### src/rtl/cpu_io_port.sv
// rtl/cpu_io_port.sv - host-side operand register and change-capture FIFO around the pipelined CPU
//
// cpu_io_port ports:
//   clk            : clock, all state on rising edge
//   reset          : asynchronous active-low reset
//   cpu_in         : operand driven into the CPU in port (host loadable)
//   cpu_out        : CPU out port, watched for cycle-to-cycle changes
//   host_in_data   : new cpu_in value
//   host_in_load   : load strobe for host_in_data
//   host_out_data  : FIFO head (0 when empty)
//   host_out_valid : FIFO non-empty
//   host_out_ready : host accepts the head entry
//   clear          : synchronous flush of FIFO, overflow and change history
//   count          : FIFO occupancy
//   overflow       : sticky, a captured change was dropped
//
// cpu_io_fifo ports:
//   s_tdata/s_tvalid          : push side (no backpressure, drops when full)
//   m_tdata/m_tvalid/m_tready : first-word-fall-through pop side
//   count/overflow            : occupancy and sticky drop flag

module cpu_io_fifo #(
    parameter int DEPTH = 8,
    parameter int DW    = 16
) (
    input  logic                     clk,
    input  logic                     reset,
    input  logic                     clear,
    input  logic [DW-1:0]            s_tdata,
    input  logic                     s_tvalid,
    output logic [DW-1:0]            m_tdata,
    output logic                     m_tvalid,
    input  logic                     m_tready,
    output logic [$clog2(DEPTH):0]   count,
    output logic                     overflow
);
    localparam int AW = $clog2(DEPTH);
    localparam int CW = AW + 1;

    logic [DW-1:0] mem [DEPTH];
    logic [AW-1:0] wptr;
    logic [AW-1:0] rptr;
    logic          empty;
    logic          full;
    logic          do_pop;
    logic          do_push;

    assign empty    = (count == '0);
    assign full     = (count == CW'(DEPTH));
    assign do_pop   = !empty && m_tready;
    // A pop on the same edge frees the slot, so a push into a full FIFO still lands.
    assign do_push  = s_tvalid && (!full || do_pop);
    assign m_tvalid = !empty;
    assign m_tdata  = empty ? '0 : mem[rptr];

    always_ff @(posedge clk or negedge reset) begin
        if (!reset) begin
            wptr     <= '0;
            rptr     <= '0;
            count    <= '0;
            overflow <= 1'b0;
        end else if (clear) begin
            wptr     <= '0;
            rptr     <= '0;
            count    <= '0;
            overflow <= 1'b0;
        end else begin
            if (do_push) begin
                wptr <= wptr + 1'b1;
            end
            if (do_pop) begin
                rptr <= rptr + 1'b1;
            end
            case ({do_push, do_pop})
                2'b10:   count <= count + 1'b1;
                2'b01:   count <= count - 1'b1;
                default: count <= count;
            endcase
            if (s_tvalid && full && !do_pop) begin
                overflow <= 1'b1;
            end
        end
    end

    // Storage carries no reset; the head is masked to zero while empty.
    always_ff @(posedge clk) begin
        if (reset && !clear && do_push) begin
            mem[wptr] <= s_tdata;
        end
    end
endmodule

module cpu_io_port #(
    parameter int          DEPTH   = 8,
    parameter logic [15:0] IN_INIT = 16'd3
) (
    input  logic                   clk,
    input  logic                   reset,
    output logic [15:0]            cpu_in,
    input  logic [15:0]            cpu_out,
    input  logic [15:0]            host_in_data,
    input  logic                   host_in_load,
    output logic [15:0]            host_out_data,
    output logic                   host_out_valid,
    input  logic                   host_out_ready,
    input  logic                   clear,
    output logic [$clog2(DEPTH):0] count,
    output logic                   overflow
);
    logic [15:0] prev;
    logic        chg;
    logic        push;

    assign chg  = (cpu_out != prev);
    // Clear resynchronises prev to cpu_out, so the flush edge never captures.
    assign push = chg && !clear;

    always_ff @(posedge clk or negedge reset) begin
        if (!reset) begin
            cpu_in <= IN_INIT;
            prev   <= '0;
        end else begin
            if (host_in_load) begin
                cpu_in <= host_in_data;
            end
            // prev tracks cpu_out even when the push is dropped on a full FIFO.
            if (clear || chg) begin
                prev <= cpu_out;
            end
        end
    end

    cpu_io_fifo #(
        .DEPTH (DEPTH),
        .DW    (16)
    ) u_fifo (
        .clk      (clk),
        .reset    (reset),
        .clear    (clear),
        .s_tdata  (cpu_out),
        .s_tvalid (push),
        .m_tdata  (host_out_data),
        .m_tvalid (host_out_valid),
        .m_tready (host_out_ready),
        .count    (count),
        .overflow (overflow)
    );
endmodule

### config.mk
export PLATFORM = asap7
export DESIGN_NAME = cpu_io_port
export DESIGN_NICKNAME = d
export VERILOG_FILES = /design/src/rtl/cpu_io_port.sv
export SDC_FILE = /design/constraint.sdc
export NUM_CORES = 1
export LEC_CHECK = 0
export BUFFER_PORTS_ARGS = -buffer_cell BUFx2_ASAP7_75t_R
export CORE_ASPECT_RATIO = 0.5
export CORE_MARGIN = 2
export CORE_UTILIZATION = 50
export CORNER = BC
export DETAILED_ROUTE_END_ITERATION = 16
export PLACE_DENSITY = 0.7
export SYNTH_ARGS = -nofsm -noshare
export SYNTH_HDL_FRONTEND = slang
export SYNTH_SLANG_ARGS = --single-unit
### constraint.sdc
# times in ps, capacitances in fF
create_clock -name clk -period 330 [get_ports clk]
set_clock_uncertainty 5 [all_clocks]
set_input_delay 33 -clock clk [delete_from_list [all_inputs] [get_ports clk]]
set_output_delay 33 -clock clk [all_outputs]
set_load 1 [all_outputs]
After elaboration in Yosys (flattened, before gate mapping)
Memory sizes are Yosys's and may differ from the RTL's.
Index checks and enable logic that the tools add are counted.
{ "totals": {"output_inout_bits": 38, "input_bits": 37, "reg_bits": 43, "word_cells": 44, "memories": 1, "ramBits": 128} }
{ "classes": {"reduce_logical": 18, "n_mux": 11, "addsub": 4, "n_eq_ne": 4} }
{ "memory_table": {"columns": ["memory", "words", "width", "read_ports", "rd_clocked_by_memory_dff", "write_ports", "line_no", "text"], "rows": [
  ["u_fifo.mem", 8, 16, 1, 0, 1, "40", "logic [DW-1:0] mem [DEPTH];"]
]} }
{ "ops": {"columns": ["op", "n"], "rows": [
  ["$mux W16", 1],
  ["$ne A16 B16 Y1", 1],
  ["$mux W3", 4],
  ["$pmux W4 S2", 1],
  ["$logic_and A1 B1 Y1", 7],
  ["$add A3 B1 Y3 const B", 2],
  ["$reduce_bool A2 Y1", 3],
  ["$add A4 B1 Y4 const B", 1],
  ["$eq A4 B4 Y1 const B", 1],
  ["$logic_not A1 Y1", 4],
  ["$logic_not A4 Y1", 1],
  ["$mux W1", 4],
  ["$mux W4", 1],
  ["$sub A4 B1 Y4 const B", 1],
  ["$reduce_bool A3 Y1", 1],
  ["$eq A2 B1 Y1 const B", 1],
  ["$eq A2 B2 Y1 const B", 1],
  ["$logic_or A1 B1 Y1", 2]
]} }

Logic depth before layout (Yosys ltp)
Gate-level depths: netlist (run 1).
{ "depth": {"depth_word": 8, "depth_mapped": 13, "ltp_nobuf": 11} }

Hierarchy
Synthesis (run 1) repeated with hierarchy kept, for this count alone.
{ "unflattened": {"hier_cells": 880, "hier_area_um2": 118.681} }
{ "by_module_without_submodules": {"columns": ["module", "area_per_inst_um2", "seq_area_each_um2", "instances", "cells_per_inst"], "rows": [
  ["cpu_io_fifo", 98.386, 41.495, 1, 759],
  ["cpu_io_port", 20.295, 12.131, 1, 121]
]} }

Least setup slack after synthesis (run 1)
Ideal clock, no wire load.
{ "synth_path": {"kind": "input -> register", "startpoint": "input port cpu_out[12]", "endpoint": "register u_fifo.count[2]", "arrival_ps": 251.1, "path_slack_ps": 59.2, "stages": 13, "n_path_buf": 2, "t_required_ps": 310.3, "setup_time_ps": 14.7, "cell_sequence": "BUFx6f -> XNOR2x1 -> OR4x1 -> OR5x1 -> BUFx6f -> OAI21x1 -> AND2x2 -> FAx1 -> INVx1 -> NOR2x1 -> OR3x1 -> OAI22x1 -> AO21x1"} }
{ "synth_between": {"elab_chain_len": 6, "word_cells_on_any_way": 8, "classes_between": "eq/ne (3); mux (2); reduce/logical (3)"} }
{ "synth_lines": {"columns": ["element", "line_no", "text"], "rows": [
  ["start, declared", "100", "input logic [15:0] cpu_out,"],
  ["$ne A16 B16 Y1 *", "114", "assign chg = (cpu_out != prev);"],
  ["$logic_and A1 B1 Y1 *", "116", "assign push = chg && !clear;"],
  ["$logic_and A1 B1 Y1 *", "52", "assign do_push = s_tvalid && (!full || do_pop);"],
  ["$eq A2 B1 Y1 / $eq A2 B2 Y1 (equally long branches)", "74", "case ({do_push, do_pop})"],
  ["$pmux W4 S2", "74", null],
  ["$mux W4", "62", "end else if (clear) begin"],
  ["end signal, assigned", "75", "2'b10: count <= count + 1'b1;"],
  ["end signal, assigned", "76", "2'b01: count <= count - 1'b1;"],
  ["end signal, assigned", "77", "default: count <= count;"],
  ["end, declared", "34", "output logic [$clog2(DEPTH):0] count,"]
]} }
Mark *: on every way between the ends. The rest lies on a longest branch, timed or not.
A chain may end at the register's enable or synchronous reset.

Worst setup path in the final report (run 1)
{ "layout_path": {"startpoint": "register u_fifo.rptr[0]", "endpoint": "output port host_out_data[15]"} }
{ "layout_between": {"elab_chain_len": 2} }
{ "layout_lines": {"columns": ["element", "line_no", "text"], "rows": [
  ["start, declared", "42", "logic [AW-1:0] rptr;"],
  ["start signal, assigned", "72", "rptr <= rptr + 1'b1;"],
  ["$mem_v2 Z8 W16", null, null],
  ["$mux W16", "54", "assign m_tdata = empty ? '0 : mem[rptr];"],
  ["end, declared", "103", "output logic [15:0] host_out_data,"]
]} }
Every way passes these cells.

==> results of run 1 <==
==> synthesized netlist by cell type, drive strengths merged <==
master / count / area [µm²]
OAI22: 1 / 0.1458
AO211: 1 / 0.2333
AO21: 151 / 14.96
OR2: 1 / 0.1166
NOR3: 1 / 0.1604
AOI21: 1 / 0.1166
BUF: 99 / 10.99
XNOR2: 11 / 1.823
AND4: 5 / 0.5395
TIEHI: 1 / 0.04374
OR5: 2 / 0.2333
XOR2: 8 / 1.283
OR3: 35 / 3.062
OA211: 70 / 8.165
DFFASRHQN: 43 / 16.30
AO32: 1 / 0.1166
OAI21: 1 / 0.1166
AO22: 1 / 0.1312
NOR2: 20 / 1.750
AND2: 9 / 0.7873
DFFHQN: 128 / 37.32
FA: 1 / 0.2041
OR4: 2 / 0.2041
AND3: 152 / 13.30
NAND2: 77 / 7.261
INV: 160 / 6.998
OA21: 3 / 0.3062
==> logic make-up (layout without fill, tap and decap cells) <==
logic type / after synthesis / in the layout / share of synthesized area
buffers and inverters: 259 / 362 / 0.1420
adders and majority gates: 1 / 1 / 0.001611
xor gates and xnor gates: 19 / 19 / 0.02452
other: 1 / 43 / 0.0003453
DFF: 171 / 171 / 0.4233
AOI/OAI and AO/OA: 230 / 230 / 0.1918
and+or+nand+nor: 304 / 304 / 0.2164
==> path summary, 6_finish.rpt <==
path | end | from | slack [ps]
min in group asynchronous | u_fifo.wptr[0] | reset | 6
max | host_out_data[15] | u_fifo.rptr[0] | 21
min reg2reg | u_fifo.mem[1][9] | u_fifo.mem[1][9] | 41
min | cpu_in[15] | host_in_data[15] | 2
max reg2reg | u_fifo.count[2] | prev[12] | 33
max in group asynchronous | cpu_in[0] | reset | 262
==> area by class of cell <==
| class | count | share of cell area |
|---|---|---|
| Multi-Input combinational cell | 554 | 0.3932 |
| Sequential cell | 171 | 0.3833 |
| Timing Repair Buffer | 170 | 0.09328 |
| Inverter | 160 | 0.05003 |
| Clock buffer | 25 | 0.04617 |
| Tap cell | 82 | 0.01709 |
| Tie cell | 43 | 0.01344 |
| Clock inverter | 7 | 0.003439 |
==> routing by layer <==
layer	GRT usage	part of all wire
M2	0.2019	0.37
M6	0	0
M5	0.01543	0.019
M3	0.1649	0.45
M7	0	0
M4	0.04624	0.16
==> tightest hold or removal path: stages <==
cell and delay (ps):
BUFx2 10, BUFx2 12, BUFx2 12, AO21x1 13
==> repair_timing <==
action | 4_1_cts | 5_1_grt
endpoints found under the hold margin | 76 | 0
endpoints found under the setup margin | 0 | 0
setup buffers | 0 | 0
hold buffers | 67 | 0
==> flip-flops by register name, summed over array words and instances, names as in the netlist <==
name / count
u_fifo.mem: 128
cpu_in: 16
prev: 16
u_fifo.count: 4
u_fifo.rptr: 3
u_fifo.wptr: 3
u_fifo.overflow: 1
==> per-stage QoR <==
stage	hold slack, ps	utilization	setup WS, ps	instances	total power, W
after floorplan	2.208	-	59.16	1027	0.001799
after global placement	33.72	0.5163	30.91	1113	0.001918
after detailed placement	33.64	0.5163	29.27	1113	0.001923
after CTS	0.2713	0.5639	22.38	1212	0.002819
after global routing	0.1980	0.5639	14.22	1212	0.002895
final	2.404	0.5639	21.04	1212	0.002819
==> power by group <==
| part | switching, W | leakage, nW | internal (W) | total, W |
|---|---|---|---|---|
| logic | 0.000396 | 54.2 | 0.000454 | 0.000850 |
| clock network | 0.000334 | 6.67 | 0.000558 | 0.000892 |
| registers | 0.0000863 | 25.5 | 0.000991 | 0.00108 |
==> run_results.csv, run 1 <==
group,metric,value,unit
setup_path,crit_family,"flip-flops",
setup_path,crit_chain,"BUFx3, NAND2x1, OA211x2, OR3x1, AND3x1, BUFx2",
clocking,clock_latency,62,ps
placed_design,placed_cell_area,128.1,µm²
final_layout,regArea,53.63,µm²
routing,dr.pass1.iters,4,
floorplan,ios,75,
placed_design,gp_congestion,0.5729,
setup_path,cp_slowest_stage_delay,73,ps
sta,setup-tns-final,0,ps
routing,drc,0,
global_routing,grt_max_degree,37,
worst_hold_path,hold_path.class,"input pin to flip-flop",
floorplan,dieWidth,26.51,µm
sta,period_minus_slack,309.0,ps
routing,vias_per_cell,7.541,
clocking,clk_pin_slew,10,ps
synth,synth-seq-cells,171,
clocking,clockBufferDepth,2,
routing,wire_per_inst,2.410,µm
synth,syn_area,126.7,µm²
global_routing,grtUsageTotal,0.08750,
floorplan,die_area,404.4,µm²
sta,hold_viol,0,
final_layout,layout-drive-gt1-share,0.3814,
sta,setup-violations-final,0,
floorplan,die_h,15.26,µm
synth,synthDistinctLibCells,36,
final_layout,area_growth,10.44,%
floorplan,core_area,248.1,µm²
setup_path,crit_arrival,271,ps
sta,clock.fmax,3237,MHz
setup_path,worstSetupEndpointType,"primary output",
setup_path,worstPathMaxFanout,26,
setup_path,slowest_stage,"DFFASRHQNx1",
synth,synth_cells,985,
sta,rsz0062_at_grt,"false",
synth,syn_avg_cell_area,0.1286,µm²
routing,dr_total_vias,9140,
setup_path,path_depth,6,
sta,relSlewSlack,0.5839,
global_routing,overflow,0,
floorplan,rows,41,
clocking,cts_root_buf,"BUFx8",
sta,slew_violations,0,
final_layout,diodes,0,
pwr,vdd.ir_drop.worst,7094,µV
final_layout,fin_area,139.9,µm²
placed_design,numPortBuffers,74,
clocking,cts_resized,0,
global_routing,grt_pass1_vias,8230,
clocking,cts_sinks,171,
synth,synth_seq_area_share,0.4233,
final_layout,final_common_cell,"INVx1",
setup_path,path_buf_inv,2,
clocking,htree_levels,4,
routing,dr_wl_m4,461,µm
final_layout,layout_common_cells,"INVx1, AND3x1, BUFx2",
clocking,cts_buffers,17,
sta,post-route-period-util,0.9362,
routing,route.m3.wl,1326,µm
global_routing,grt_pass1_wl,4438,µm
setup_path,start_kind,"flip-flop",
setup_path,rr_worst_depth,11,
pwr,p_leak,86.38,nW
flow_run,maxCapViolations,0,
worst_hold_path,hold_depth,4,
placed_design,dp_hpwl,1875,µm
routing,drtAntennaViolNets,0,
routing,wirelength_m2,1077,µm
pwr,p_per_area,20150,mW/mm²
clocking,cts_tree,"built",
final_layout,fillers,1219,
setup_path,required,292,ps
final_layout,multi_input_area,55.01,µm²
setup_path,critPathKind,"flip-flop to primary output",
routing,routed_wl,2921,µm
routing,first_iter_violations,233,
final_layout,fin_nets,1155,
outcome,status,"completed",
synth,yosys_warnings,1,
floorplan,start_util,0.5106,
sta,worst_slew_pin_slew,133.2,ps
Power figures use the tool's default switching activity.
==> inputs of run 2 (changes only) <==
--- a/config.mk
+++ b/config.mk
@@ -8,10 +8,9 @@
 export BUFFER_PORTS_ARGS = -buffer_cell BUFx2_ASAP7_75t_R
 export CORE_ASPECT_RATIO = 0.5
 export CORE_MARGIN = 2
-export CORE_UTILIZATION = 50
+export CORE_UTILIZATION = 45
 export CORNER = BC
 export DETAILED_ROUTE_END_ITERATION = 16
-export PLACE_DENSITY = 0.7
 export SYNTH_ARGS = -nofsm -noshare
 export SYNTH_HDL_FRONTEND = slang
 export SYNTH_SLANG_ARGS = --single-unit
==> run 2 against run 1 <==
Setup slack better by 2.1 ps. Non-clock buffer count up 21. Cell count up 2.1%. Via count up 1.1%. Final area up 1.2%. Sequential share of layout area down 0.45 points. Sequential power about the same. Critical path depth down 1. Register-to-register slack better by 2 ps. Critical path type unchanged.
==> run_results.csv, run 2 (same netlist as run 1, synthesis figures left out) <==
group,metric,value,unit
outcome,status,"completed",
floorplan,start_util,0.4613,
setup_path,start_kind,"flip-flop",
setup_path,crit_family,"buffers and inverters",
placed_design,gp_congestion,0.5543,
final_layout,top_regs,"u_fifo.mem (128), cpu_in (16), prev (16)",
pwr,cell_internal_pwr,0.001985,W
global_routing,grt_pass1_wl,4638,µm
floorplan,die_h,15.86,µm
flow_run,maxCapViolations,0,
final_layout,fin_nets,1176,
final_layout,largest_register_ffs,128,
clocking,cts_buffers,17,
pwr,p_per_area,20010,mW/mm²
placed_design,placed_cell_area,128.2,µm²
clocking,cts_sinks,171,
final_layout,fin_area,141.5,µm²
placed_design,dp_cells,1116,
clocking,clk_pin_slew,12,ps
clocking,clockBufferDepth,2,
placed_design,dp_hpwl,1948,µm
clocking,cts_tree,"built",
pwr,clkPwrFrac,0.311,
floorplan,die_area,439.9,µm²
clocking,htree_levels,4,
sta,worst_slew_pin_slew,129.2,ps
sta,period_minus_slack,306.9,ps
final_layout,regMostFlops,"u_fifo.mem",
pwr,seq_power_share,0.378,
final_layout,diodes,0,
routing,vias_per_cell,7.468,
sta,post-route-period-util,0.9299,
global_routing,overflow,0,
floorplan,ios,75,
placed_design,numPortBuffers,74,
pwr,p_sw,0.0008478,W
clocking,cts_resized,0,
sta,slew_violations,0,
setup_path,cp_slowest_stage_delay,59,ps
setup_path,worstPathMaxFanout,17,
routing,dr_total_vias,9238,
floorplan,dieWidth,27.73,µm
sta,rsz0062_at_grt,"false",
sta,fin_hold_ws,1.568,ps
final_layout,layout_common_cells,"BUFx2, INVx1, AND3x1",
global_routing,grtUsageTotal,0.08530,
sta,hold_viol,0,
setup_path,slowest_stage,"INVx1",
routing,routed_wl,3100,µm
setup_path,crit_arrival,269,ps
routing,wire_per_inst,2.506,µm
setup_path,required,292,ps
pwr,switching_share,0.2993,
setup_path,worstSetupEndpointType,"primary output",
sta,setup-violations-final,0,
floorplan,rows,43,
global_routing,grt_pass1_vias,8164,
pwr,combPwrFrac,0.311,
final_layout,instances_no_fill,1237,
sta,relSlewSlack,0.5964,
setup_path,path_buf_inv,3,
global_routing,grt_max_degree,35,
pwr,p_leak,87.78,nW
sta,clock.fmax,3259,MHz
routing,dr.pass1.iters,4,
final_layout,area_growth,11.74,%
routing,drc,0,
clocking,clock_latency,64,ps
final_layout,fillers,1397,
final_layout,final_common_cell,"BUFx2",
final_layout,layout-drive-gt1-share,0.3936,
pwr,vdd.ir_drop.worst,8163,µV
worst_hold_path,hold_path.class,"input pin to flip-flop",
setup_path,crit_chain,"BUFx3, INVx1, OR3x1, AND3x1, BUFx2",
sta,setup-tns-final,0,ps
routing,first_iter_violations,207,
floorplan,core_area,274.6,µm²
setup_path,critPathKind,"flip-flop to primary output",
clocking,cts_root_buf,"BUFx8",
routing,drtAntennaViolNets,0,
[run 2: final cells by class]
cell class / count / area, µm² / area share
Timing Repair Buffer: 191 / 14.77 / 0.1043
Multi-Input combinational cell: 554 / 55.01 / 0.3886
Sequential cell: 171 / 53.63 / 0.3789
Clock inverter: 9 / 0.8019 / 0.005665
Clock buffer: 23 / 5.949 / 0.04203
Inverter: 160 / 6.998 / 0.04944
Tap cell: 86 / 2.508 / 0.01772
Tie cell: 43 / 1.881 / 0.01329
[run 2: path summary, 6_finish.rpt]
kind | startpoint | endpoint | slack (ps) | depth (start not counted)
min in group asynchronous | reset | u_fifo.count[2] | 8 | 4
setup reg to reg | prev[10] | u_fifo.count[2] | 36 | 11
hold / removal | cpu_out[8] | prev[8] | 2 | 3
max in group asynchronous | reset | cpu_in[1] | 246 | 4
hold reg to reg | u_fifo.mem[7][15] | u_fifo.mem[7][15] | 40 | 2
setup / recovery | u_fifo.rptr[2] | host_out_data[3] | 23 | 5
[run 2: what timing repair did]
item / CTS / global route
setup endpoints to repair: 0 / 6
setup buffers: 0 / 2
hold buffers: 87 / 0
endpoints found under the hold margin: 58 / 0
[run 2: stage by stage]
stage,total power [W],setup WS [ps],util
after detailed placement,0.001941,28.43,0.4669
after CTS,0.002835,5.127,0.5146
after floorplan,0.001799,59.16,-
after global routing,0.002912,18.02,0.5155
after global placement,0.001935,31.49,0.4669
final,0.002833,23.14,0.5155
[run 2: power by group through the flow]
stage	logic, W	clock network [W]	registers (W)
finish	0.000880	0.000881	0.00107
global route	0.000923	0.000909	0.00108
CTS	0.000870	0.000885	0.00108
detailed placement	0.000840	0	0.00110
global placement	0.000835	0	0.00110
floorplan	0.000712	0	0.00109
[run 2: per-layer routing]
layer,GRT usage,wire (µm),vias to the layer above
M6,0,0,0
M5,0.01338,50,0
M4,0.03853,414,66
M2,0.2126,1313,5077
M1,-,-,3476
M3,0.1528,1321,619
M7,0,0,-
[run 2: tightest hold or removal path: stages]
cell and delay, ps:
BUFx2 10, BUFx2 19, BUFx2 17
==> inputs of run 3 (changes only) <==
--- a/config.mk
+++ b/config.mk
@@ -5,6 +5,7 @@
 export SDC_FILE = /design/constraint.sdc
 export NUM_CORES = 1
 export LEC_CHECK = 0
+export ABC_AREA = 1
 export BUFFER_PORTS_ARGS = -buffer_cell BUFx2_ASAP7_75t_R
 export CORE_ASPECT_RATIO = 0.5
 export CORE_MARGIN = 2
==> constraint.sdc (replaced) <==
# times in ps, capacitances in fF
create_clock -name clk -period 340 [get_ports clk]
set_clock_uncertainty 5 [all_clocks]
set_input_delay 34 -clock clk [delete_from_list [all_inputs] [get_ports clk]]
set_output_delay 34 -clock clk [all_outputs]
set_load 1 [all_outputs]
==> run 3 against run 2 <==
Power increased by 3.4%. Final area shrank 2.7%. Setup slack got worse by 4.3 ps. Combinational power is 4.2% higher. Hold slack improved by 2.4 ps. Utilization grew 0.75 points. Critical endpoint is now host_out_data[12].
==> run_results.csv, run 3 <==
group,metric,value,unit
final_layout,fillers,1363,
final_layout,diodes,0,
global_routing,grt_max_degree,41,
sta,worst_slew_pin_slew,134.2,ps
clocking,clockBufferDepth,2,
synth,synth_cells,918,
clocking,cts_tree,"built",
synth,yosysMostFrequentCell,"DFFHQNx1",
routing,dr_wl_m4,243,µm
final_layout,layout-drive-gt1-share,0.3308,
synth,yosys_warnings,1,
floorplan,ios,75,
routing,wire_per_inst,2.214,µm
sta,rsz0062_at_grt,"false",
pwr,combPwrFrac,0.313,
routing,route.m3.wl,1096,µm
floorplan,die_h,15.65,µm
pwr,p_per_area,21270,mW/mm²
clocking,cts_hold_buffers,69,
routing,vias_per_cell,7.159,
synth,synth_seq_area_share,0.4392,
setup_path,start_kind,"flip-flop",
routing,dr.pass1.iters,4,
floorplan,die_area,427.1,µm²
sta,setup-violations-final,0,
setup_path,path_buf_inv,3,
synth,ys_async_sr_fraction,0.2515,
setup_path,worstPathMaxFanout,19,
pwr,p_leak,82.49,nW
synth,synth-seq-cells,171,
sta,setup-tns-final,0,ps
final_layout,largest_register_ffs,128,
placed_design,dp_hpwl,1694,µm
global_routing,grt_pass1_wl,3878,µm
clocking,cts_setup_buffers,0,
pwr,clkPwrFrac,0.304,
pwr,vdd.ir_drop.worst,8021,µV
final_layout,top_regs,"u_fifo.mem (128), cpu_in (16), prev (16)",
setup_path,slowest_stage,"DFFASRHQNx1",
final_layout,regMostFlops,"u_fifo.mem",
sta,slew_violations,0,
sta,period_minus_slack,321.1,ps
final_layout,layout_common_cells,"BUFx2, DFFHQNx1, INVx1",
global_routing,overflow,0,
sta,clock.fmax,3114,MHz
clocking,cts_buffers,17,
global_routing,grt_pass1_vias,7237,
setup_path,crit_arrival,282,ps
routing,drc,0,
floorplan,rows,42,
final_layout,area_growth,12.76,%
worst_hold_path,hold_path.class,"input pin to flip-flop",
synth,yosys.area.top_type,"DFFHQNx1",
flow_run,maxCapViolations,0,
clocking,cts_root_buf,"BUFx8",
setup_path,crit_family,"compound AO/OA/AOI/OAI gates",
synth,synth_ff_type,"DFFHQNx1",
synth,syn_avg_cell_area,0.1330,µm²
routing,dr_total_vias,8262,
floorplan,core_area,263.3,µm²
final_layout,fin_nets,1096,
routing,wirelength_m2,1156,µm
clocking,htree_levels,4,
setup_path,critPathKind,"flip-flop to primary output",
floorplan,start_util,0.4637,
setup_path,cpMostUsedCell,"BUFx3",
synth,syn_area,122.1,µm²
outcome,status,"completed",
synth,ys_top_cells_by_count,"DFFHQNx1, INVx1, NAND2x1",
pwr,seq_power_share,0.383,
routing,first_iter_violations,157,
floorplan,dieWidth,27.30,µm
placed_design,dp_cells,1054,
pwr,switching_share,0.2930,
setup_path,crit_chain,"BUFx3, NOR2x1, BUFx3, AO21x1, AO221x1, OA211x2, BUFx2",
routing,routed_wl,2555,µm
placed_design,numPortBuffers,74,
setup_path,worstSetupEndpointType,"primary output",
final_layout,instances_no_fill,1154,
final_layout,final_common_cell,"BUFx2",
sta,post-route-period-util,0.9445,
global_routing,grtUsageTotal,0.07255,
routing,drtAntennaViolNets,0,
synth,synthTopCellsByArea,"DFFHQNx1, DFFASRHQNx1, OA21x2, NAND2x1, AO21x1",
clocking,cts_resized,0,
synth,synthDistinctLibCells,30,
pwr,cell_internal_pwr,0.002071,W
synth,synth_top_area_frac,0.3057,
pwr,p_sw,0.0008584,W
sta,hold_viol,0,
placed_design,gp_congestion,0.5587,
clocking,cts_sinks,171,
setup_path,cp_slowest_stage_delay,48,ps
clocking,clk_pin_slew,11,ps
setup_path,required,301,ps
sta,relSlewSlack,0.5806,
clocking,clock_latency,60,ps
-- run 3: changes by cell type after synthesis, sizes merged, moves of 17 or more --
cell	before	now
AO221	0	32
AND3	152	10
NOR2	20	89
AO21	151	104
NAND2	77	122
AOI21	1	18
OA211	70	16
OR3	35	2
BUF	99	81
OA21	3	100
INV	160	127
-- run 3: through the flow --
stage | total power (W) | setup slack (ps) | instance area (µm²) | utilization | hold slack (ps)
detailed placement | 0.002042 | 55.45 | 125.5 | 0.4766 | 34.43
floorplan | 0.001856 | 86.92 | 123.9 | - | 3.208
CTS | 0.002943 | 18.50 | 137.7 | 0.5229 | 1.144
finish | 0.002929 | 18.87 | 137.7 | 0.5229 | 3.973
global placement | 0.002037 | 56.24 | 125.5 | 0.4766 | 34.14
global route | 0.003017 | 8.908 | 137.7 | 0.5229 | 1.983
-- run 3: path summary, 6_finish.rpt --
path                       slack, ps             start  cells after the start                 to
min                                4   host_in_data[0]                      4          cpu_in[0]
max reg2reg                       63           prev[0]                      9  u_fifo.mem[1][14]
max in group asynchronous        251             reset                      4          cpu_in[1]
min reg2reg                       40  u_fifo.mem[4][0]                      2   u_fifo.mem[4][0]
min in group asynchronous          5             reset                      4     u_fifo.wptr[2]
max                               19    u_fifo.rptr[0]                      7  host_out_data[12]
-- run 3: logic make-up after synthesis --
logic type | Yosys count | share of synthesized area
other | 1 | 0.0003582
flip-flops | 171 | 0.4392
buffers and inverters | 208 | 0.1101
AND/OR/NAND/NOR | 231 | 0.1740
XOR/XNOR | 32 | 0.04215
AO/OA/AOI/OAI | 274 | 0.2326
adder cells (fa/ha/maj) | 1 | 0.001672
-- run 3: final cells by class --
class                   instances  area (µm²)  share of cell area
multi-input cells             538       55.00              0.3994
clock inverters                 5      0.3791            0.002753
tie cells                      43       1.881             0.01366
flip-flops and latches        171       53.63              0.3895
repair buffers                160       12.03             0.08736
inverters                     127       5.555             0.04034
clock buffers                  26       6.780             0.04924
well taps                      84       2.449             0.01779
-- run 3: metal layers --
metal / vias up / GRT usage / share of wire
M5: 0 / 0.01708 / 0.023
M7: - / 0 / 0
M2: 4637 / 0.1841 / 0.45
M4: 55 / 0.02904 / 0.095
M6: 0 / 0 / 0
M3: 411 / 0.1260 / 0.43
M1: 3159 / - / -
-- run 3: power groups by stage --
| stage | clock network, W | registers, W | logic (W) |
|---|---|---|---|
| floorplan | 0 | 0.00113 | 0.000727 |
| global placement | 0 | 0.00114 | 0.000895 |
| detailed placement | 0 | 0.00114 | 0.000900 |
| CTS | 0.000897 | 0.00112 | 0.000923 |
| global route | 0.000925 | 0.00113 | 0.000963 |
| finish | 0.000891 | 0.00112 | 0.000917 |
-- run 3: worst min-delay path, cell delays in order --
cell and delay, ps:
BUFx2 10, BUFx2 12, BUFx2 12, AO21x1 13
